<file path="src/rtl/cpu_defs.sv">
// -----------------------------------------------------------------------------
// cpu_defs -- definitions shared by the decode-stage files.
//
// Contents:
//   - Bit positions of the MIPS-style instruction fields.
//   - NOP_INSTR, REG_ZERO and OP_LW constants.
//   - if_id_t, the contents of the IF/ID pipeline register.
// -----------------------------------------------------------------------------
package cpu_defs;

    // Instruction field bit positions
    localparam int OPCODE_MSB = 31;
    localparam int OPCODE_LSB = 26;
    localparam int RS_MSB     = 25;
    localparam int RS_LSB     = 21;
    localparam int RT_MSB     = 20;
    localparam int RT_LSB     = 16;
    localparam int RD_MSB     = 15;
    localparam int RD_LSB     = 11;
    localparam int SHAMT_MSB  = 10;
    localparam int SHAMT_LSB  = 6;
    localparam int FUNCT_MSB  = 5;
    localparam int FUNCT_LSB  = 0;
    localparam int IMM_MSB    = 15;
    localparam int IMM_LSB    = 0;

    localparam logic [31:0] NOP_INSTR = 32'h0;
    localparam logic [4:0]  REG_ZERO  = 5'd0;
    localparam logic [5:0]  OP_LW     = 6'b100011;

    // IF/ID pipeline register contents
    typedef struct packed {
        logic [31:0] instr;
        logic [31:0] pc_plus4;
        logic        valid;
    } if_id_t;

endpackage

</file>
<file path="src/rtl/register_file.sv">
// -----------------------------------------------------------------------------
// register_file -- general-purpose register array.
//
// The array has two asynchronous read ports and one synchronous write port.
// A synchronous reset clears every register. Register $0 always reads zero,
// and writes to it are dropped.
//
// Configuration macro:
//   ID_WRITE_BYPASS_EN
//     Defined:   a read of the register being written this cycle returns
//                write_data (write-through).
//     Undefined: the read returns the old contents until the next cycle.
//
// Ports:
//   clk          in   rising-edge clock
//   reset        in   synchronous, active-high; clears all registers
//   read_addr1   in   5-bit read address, port 1
//   read_addr2   in   5-bit read address, port 2
//   write_en     in   write enable
//   write_addr   in   5-bit write address
//   write_data   in   DATA_W write data
//   read_data1   out  DATA_W data for read_addr1
//   read_data2   out  DATA_W data for read_addr2
// -----------------------------------------------------------------------------
module register_file
    import cpu_defs::*;
#(
    parameter int NUM_REGS = 32,
    parameter int DATA_W   = 32
) (
    input  logic              clk,
    input  logic              reset,
    input  logic [4:0]        read_addr1,
    input  logic [4:0]        read_addr2,
    input  logic              write_en,
    input  logic [4:0]        write_addr,
    input  logic [DATA_W-1:0] write_data,
    output logic [DATA_W-1:0] read_data1,
    output logic [DATA_W-1:0] read_data2
);

    logic [DATA_W-1:0] regs [NUM_REGS];

    // NOTE: the whole array is cleared on reset because software expects every
    // GPR to start at zero. This rules out block-RAM inference, which is
    // acceptable for a 32-entry array.
    always_ff @(posedge clk) begin
        if (reset) begin
            for (int i = 0; i < NUM_REGS; i++) begin
                regs[i] <= '0;
            end
        end else if (write_en && (write_addr != REG_ZERO)) begin
            regs[write_addr] <= write_data;
        end
    end

    function automatic logic [DATA_W-1:0] read_port(input logic [4:0] addr);
        logic [DATA_W-1:0] data;
        if (addr == REG_ZERO) begin
            data = '0;
`ifdef ID_WRITE_BYPASS_EN
        end else if (write_en && (write_addr == addr)) begin
            data = write_data;
`endif
        end else begin
            data = regs[addr];
        end
        return data;
    endfunction

    always_comb begin
        read_data1 = read_port(read_addr1);
        read_data2 = read_port(read_addr2);
    end

endmodule

</file>
<file path="src/rtl/id_stage.sv">
// -----------------------------------------------------------------------------
// id_stage -- instruction-decode pipeline stage.
//
// This stage contains three blocks:
//   - The IF/ID register, with update priority Reset > Flush > stall > load.
//   - Combinational field decode and sign extension.
//   - Load-use hazard detection.
// It also instantiates register_file.
//
// Configuration macro:
//   ID_WRITE_BYPASS_EN
//     Enables same-cycle write-through in register_file.
//
// Ports:
//   Clk             in   rising-edge clock
//   Reset           in   synchronous, active-high
//   IF_Instruction  in   instruction word from fetch
//   IF_PCPlus4      in   PC+4 from fetch
//   Flush           in   taken branch/jump; squash IF/ID
//   EX_MemRead      in   the instruction in EX is a load
//   EX_Rt           in   destination register of that load
//   WB_RegWrite     in   write-back enable
//   WB_WriteReg     in   write-back register address
//   WB_WriteData    in   write-back data
//   HazardStall     out  to fetch: hold the PC and IF/ID
//   ID_Valid        out  EX may consume this cycle's outputs
//   ID_PCPlus4      out  latched PC+4
//   ID_ReadData1/2  out  GPR[rs] and GPR[rt]
//   ID_ImmExt       out  sign-extended instr[15:0]
//   ID_Opcode, ID_Funct, ID_Rs, ID_Rt, ID_Rd, ID_Shamt
//                   out  decoded instruction fields
// -----------------------------------------------------------------------------
module id_stage
    import cpu_defs::*;
#(
    parameter int NUM_REGS = 32,
    parameter int DATA_W   = 32
) (
    input  logic              Clk,
    input  logic              Reset,
    input  logic [31:0]       IF_Instruction,
    input  logic [31:0]       IF_PCPlus4,
    input  logic              Flush,
    input  logic              EX_MemRead,
    input  logic [4:0]        EX_Rt,
    input  logic              WB_RegWrite,
    input  logic [4:0]        WB_WriteReg,
    input  logic [DATA_W-1:0] WB_WriteData,
    output logic              HazardStall,
    output logic              ID_Valid,
    output logic [31:0]       ID_PCPlus4,
    output logic [DATA_W-1:0] ID_ReadData1,
    output logic [DATA_W-1:0] ID_ReadData2,
    output logic [DATA_W-1:0] ID_ImmExt,
    output logic [5:0]        ID_Opcode,
    output logic [5:0]        ID_Funct,
    output logic [4:0]        ID_Rs,
    output logic [4:0]        ID_Rt,
    output logic [4:0]        ID_Rd,
    output logic [4:0]        ID_Shamt
);

    if_id_t     if_id;
    logic [4:0] rs;
    logic [4:0] rt;

    // IF/ID register. A flush holds the PC+4 field: once valid is cleared,
    // the value has no meaning to EX.
    // NOTE: all sequential state uses non-blocking assignments. Every flop
    // then samples the pre-edge values, so the evaluation order of the
    // always blocks cannot affect the result.
    always_ff @(posedge Clk) begin
        if (Reset) begin
            if_id.instr    <= NOP_INSTR;
            if_id.pc_plus4 <= '0;
            if_id.valid    <= 1'b0;
        end else if (Flush) begin
            if_id.instr    <= NOP_INSTR;
            if_id.valid    <= 1'b0;
        end else if (!HazardStall) begin
            if_id.instr    <= IF_Instruction;
            if_id.pc_plus4 <= IF_PCPlus4;
            if_id.valid    <= 1'b1;
        end
    end

    assign rs = if_id.instr[RS_MSB:RS_LSB];
    assign rt = if_id.instr[RT_MSB:RT_LSB];

    // A load in EX whose destination is one of our sources forces one bubble.
    // $0 is never a real dependency. A NOP has rs = rt = 0, so it never stalls.
    // NOTE: every output of a combinational block is given a default first.
    // Otherwise, a path that skips an assignment would infer a latch.
    always_comb begin
        HazardStall = 1'b0;
        if (if_id.valid && EX_MemRead && (EX_Rt != REG_ZERO) &&
            ((EX_Rt == rs) || (EX_Rt == rt))) begin
            HazardStall = 1'b1;
        end
    end

    assign ID_Valid   = if_id.valid & ~HazardStall;
    assign ID_PCPlus4 = if_id.pc_plus4;
    assign ID_Opcode  = if_id.instr[OPCODE_MSB:OPCODE_LSB];
    assign ID_Funct   = if_id.instr[FUNCT_MSB:FUNCT_LSB];
    assign ID_Rs      = rs;
    assign ID_Rt      = rt;
    assign ID_Rd      = if_id.instr[RD_MSB:RD_LSB];
    assign ID_Shamt   = if_id.instr[SHAMT_MSB:SHAMT_LSB];
    assign ID_ImmExt  = {{(DATA_W-16){if_id.instr[IMM_MSB]}},
                         if_id.instr[IMM_MSB:IMM_LSB]};

    register_file #(
        .NUM_REGS (NUM_REGS),
        .DATA_W   (DATA_W)
    ) u_register_file (
        .clk        (Clk),
        .reset      (Reset),
        .read_addr1 (rs),
        .read_addr2 (rt),
        .write_en   (WB_RegWrite),
        .write_addr (WB_WriteReg),
        .write_data (WB_WriteData),
        .read_data1 (ID_ReadData1),
        .read_data2 (ID_ReadData2)
    );

endmodule

</file>
<file path="config.mk">
export PLATFORM = asap7
export DESIGN_NAME = id_stage
export DESIGN_NICKNAME = d
export VERILOG_FILES = /design/src/rtl/cpu_defs.sv /design/src/rtl/register_file.sv /design/src/rtl/id_stage.sv
export SDC_FILE = /design/constraint.sdc
export NUM_CORES = 2
export LEC_CHECK = 0
export BUFFER_PORTS_ARGS = -buffer_cell BUFx2_ASAP7_75t_R
export CELL_PAD_IN_SITES_DETAIL_PLACEMENT = 0
export CELL_PAD_IN_SITES_GLOBAL_PLACEMENT = 1
export CORE_MARGIN = 2
export CORE_UTILIZATION = 54
export CORNER = TC
export DETAILED_ROUTE_END_ITERATION = 8
export PLACE_DENSITY = 0.94
export SLEW_MARGIN = 10
export SYNTH_ARGS = -nofsm -noshare
export SYNTH_HDL_FRONTEND = slang
export SYNTH_HIERARCHICAL = 1
export SYNTH_MINIMUM_KEEP_SIZE = 0
export SYNTH_SLANG_ARGS = --single-unit
</file>
<file path="constraint.sdc">
# times in ps, capacitances in fF
create_clock -name Clk -period 660 [get_ports Clk]
set_input_delay 198 -clock Clk [delete_from_list [all_inputs] [get_ports Clk]]
set_output_delay 198 -clock Clk [all_outputs]
set_load 1 [all_outputs]
</file>
==> results.sh <==
export IMPL_status="complete, but fails checks"
export IMPL_failed_checks="slew limit, setup timing"
export IMPL_postRouteAntennaNets=0
export IMPL_synthTopCellsByCount="DFFHQNx1, OA21x2, BUFx2"
export IMPL_multi_input_area_um2=552
export IMPL_worst_slack_ps=-30.4
export IMPL_finalMaxSlewViolations=67
export IMPL_wl_per_cell_um=3.99
export IMPL_area_growth_pct=5.49
export IMPL_worst_hold_startpoint="u_register_file/regs[24][31]"
export IMPL_dr_total_vias=78237
export IMPL_layout_drive_gt1_share_pct=39.2
export IMPL_core_mm2=0.00176
export IMPL_rr_worst_depth=6
export IMPL_num_io_pins=273
export IMPL_register_area_um2=308
export IMPL_hold_viol=0
export IMPL_grt_overflow=0
export IMPL_ys_flop_type="DFFHQNx1"
export IMPL_synthArstFlopShare_pct=0
export IMPL_yosys_register_bits=1057
export IMPL_synth_area_um2=962
export IMPL_hold_class="reg2reg"
export IMPL_cts_sinks=1057
export IMPL_period_share_pct=105
export IMPL_hpwlAfterDp_mm=17.9
export IMPL_cp_slowest_cell="OA211x2"
export IMPL_antenna_cells=0
export IMPL_slew_headroom_pct=-36.6
export IMPL_synth_largest_area_cell="DFFHQNx1"
export IMPL_hold_depth=2
export IMPL_n_fill_cell=8355
export IMPL_grt_pass1_wl_mm=42.8
export IMPL_p_sw_share_pct=27.5
export IMPL_synth_area_leaders="DFFHQNx1, OA21x2, OAI21x1"
export IMPL_cts_tree="built"
export IMPL_fin_area_mm2=0.00101
export IMPL_power_total_uw=4160
export IMPL_path_class="reg2out"
export IMPL_die_w_um=46.2
export IMPL_rsz0062_at_grt="yes"
export IMPL_synth_top_area_share_pct=32.0
export IMPL_h_tree_depth=2
export IMPL_r2r_start="ID_Rt[0]"
export IMPL_num_rows=155
export IMPL_cpPeakStageDelay_ps=81
export IMPL_internal_power_uw=3010
export IMPL_fin_setup_tns_ps=-725
export IMPL_final_hold_worst_slack_ps=66.8
export IMPL_power_frac_seq_pct=47.3
export IMPL_crit_path_cell_trace="INVx5 > INVx5 > BUFx12f > OA211x2 > OR3x1 > AND3x1 > OA211x2 > BUFx3"
export IMPL_p_comb_share_pct=16.3
export IMPL_path_clk_slew_ps=18
export IMPL_worst_setup_path_end_kind="output pin"
export IMPL_via_per_inst=9.89
export IMPL_r2r_slack_ps=253
export IMPL_power_share_clock_pct=36.4
export IMPL_nets=7588
export IMPL_timing_critical_path_from_type="register"
export IMPL_required_ps=462
export IMPL_finalCriticalPeriod_ps=690
export IMPL_hold_path_end="u_register_file/regs[24][31]"
export IMPL_crit_fanout=46
export IMPL_drt_initial_drc_count=2235
export IMPL_p_sw_uw=1150
export IMPL_synth_nets=7790
export IMPL_power_density_mw_per_mm2=4100
export IMPL_yosysWarnings=33
export IMPL_clock_latency_ps=119
export IMPL_path_buf_inv=4
export IMPL_yosysMostFrequentCell="DFFHQNx1"
export IMPL_worst_slew_pin_slew_ps=437
export IMPL_max_freq_mhz=1450
export IMPL_drv_cap=0
export IMPL_dieArea_mm2=0.00213
export IMPL_syn_inst=7679
export IMPL_fin_skew_ps=6.35
export IMPL_ir_worst_vdd_mv=3.64
export IMPL_cts_root_buffer="BUFx8"
export IMPL_wl_mm=31.6
export IMPL_r2r_end="ID_PCPlus4[13]"
export IMPL_cts_made_buffers=59
export IMPL_start_util_pct=54.6
export IMPL_drc=0
export IMPL_syn_avg_cell_area_um2=0.125
export IMPL_yosysSeqAreaShare_pct=32.0
export IMPL_power_leakage_uw=1.12
export IMPL_grt_start_max_net_pins=107
export IMPL_worstPathArrival_ps=492
export IMPL_critPathTopFamily="compound AO/OA/AOI/OAI gates"
export IMPL_place_gp_congestion=0.614
export IMPL_placed_cell_area_um2=942
export IMPL_clk_path_buf_depth=3
export IMPL_grt_pass1_vias=65687
export IMPL_finalSetupViolCount=61
export IMPL_ys_types=45
export IMPL_drtPass1Iterations=6
export IMPL_track_usage_pct=16.3
export IMPL_port_buffers=272
export IMPL_fp_dieH_um=46.2
[placed cells by master (no fill, tap or decap), types with 118 or more instances in the layout]
master       n
AND2x2     267
AO21x1     456
AO32x1     234
AOI211x1   118
BUFx2      234
BUFx3      218
DFFHQNx1  1052
INVx1      515
NAND2x1    589
NOR3x1     128
OA211x2    622
OA21x2     958
OAI21x1    741
OR3x1      323
[what timing repair did]
item	CTS	global route
pin swaps	69	55
setup buffers	60	55
cloned	58	37
setup endpoints to repair	64	64
hold buffers	0	0
gates resized for setup	357	116
[registers in the layout, summed over array words and instances (netlist names)]
register and cells:
u_register_file/regs 992, ID_Funct 6, ID_Rt 5, ID_Opcode 6, ID_ImmExt 10, ID_PCPlus4 32, ID_Rs 5, if_id 1
[per-stage QoR]
step	utilization (%)	setup WS, ps	std cells
floorplan	-	88.5	7679
global placement	53.5	57.2	7594
detailed placement	53.5	53.2	7594
CTS	56.6	-21.9	7820
global route	57.6	-30.8	7912
finish	57.6	-30.4	7912
[cell families (layout without fill, tap and decap cells)]
logic type / count (synthesis) / after routing / share of synthesized area, %
buf+inv: 1529 / 1373 / 10.8
flops: 1057 / 1057 / 32.0
compound gates: 3407 / 3407 / 40.5
xor+xnor: 20 / 20 / 0.347
simple gates: 1666 / 1667 / 16.3
[worst max path at each step]
stage / from / slack (ps) / end / depth (start not counted)
finish: ID_Rs[1] / -30 / ID_ReadData1[14] / 8
global route: ID_Rt[0] / -31 / ID_ReadData2[22] / 9
CTS: ID_Rt[1] / -22 / ID_ReadData2[6] / 8
detailed placement: ID_Rt[1] / 53 / ID_ReadData2[24] / 9
global placement: ID_Rt[1] / 57 / ID_ReadData2[24] / 9
floorplan: EX_Rt[3] / 88 / ID_Valid / 6
[cell type report]
cell class	instances	share of cell area, %
Timing Repair inverter	8	0.0834
Timing Repair Buffer	719	8.94
Clock buffer	91	2.37
Tap cell	388	1.12
Clock inverter	17	0.253
Sequential cell	1057	30.4
Multi-Input combinational cell	5094	54.4
Inverter	538	2.45
[tightest hold or removal path: stages (launching register included)]
cell and delay (ps):
DFFHQNx1 55, OAI21x1 10, OA21x2 16
[power groups by stage]
stage	logic [uW]	clock network, uW	registers, uW
after global placement	579	0	2040
after global routing	690	1550	1960
final	679	1510	1970
after floorplan	487	0	2030
after CTS	636	1500	1970
after detailed placement	583	0	2040
[per-layer routing]
metal	part of all wire [%]	GRT usage [%]	wire length [um]	vias up
M1	-	-	-	26705
M2	28	34.9	8990	41957
M3	47	32.6	14900	8423
M4	19	7.46	6140	1097
M5	4.6	4.69	1460	47
M6	0.23	0.0823	73	8
M7	0.079	0.116	25	-
No activity file was read; power rests on OpenSTA's default activity.
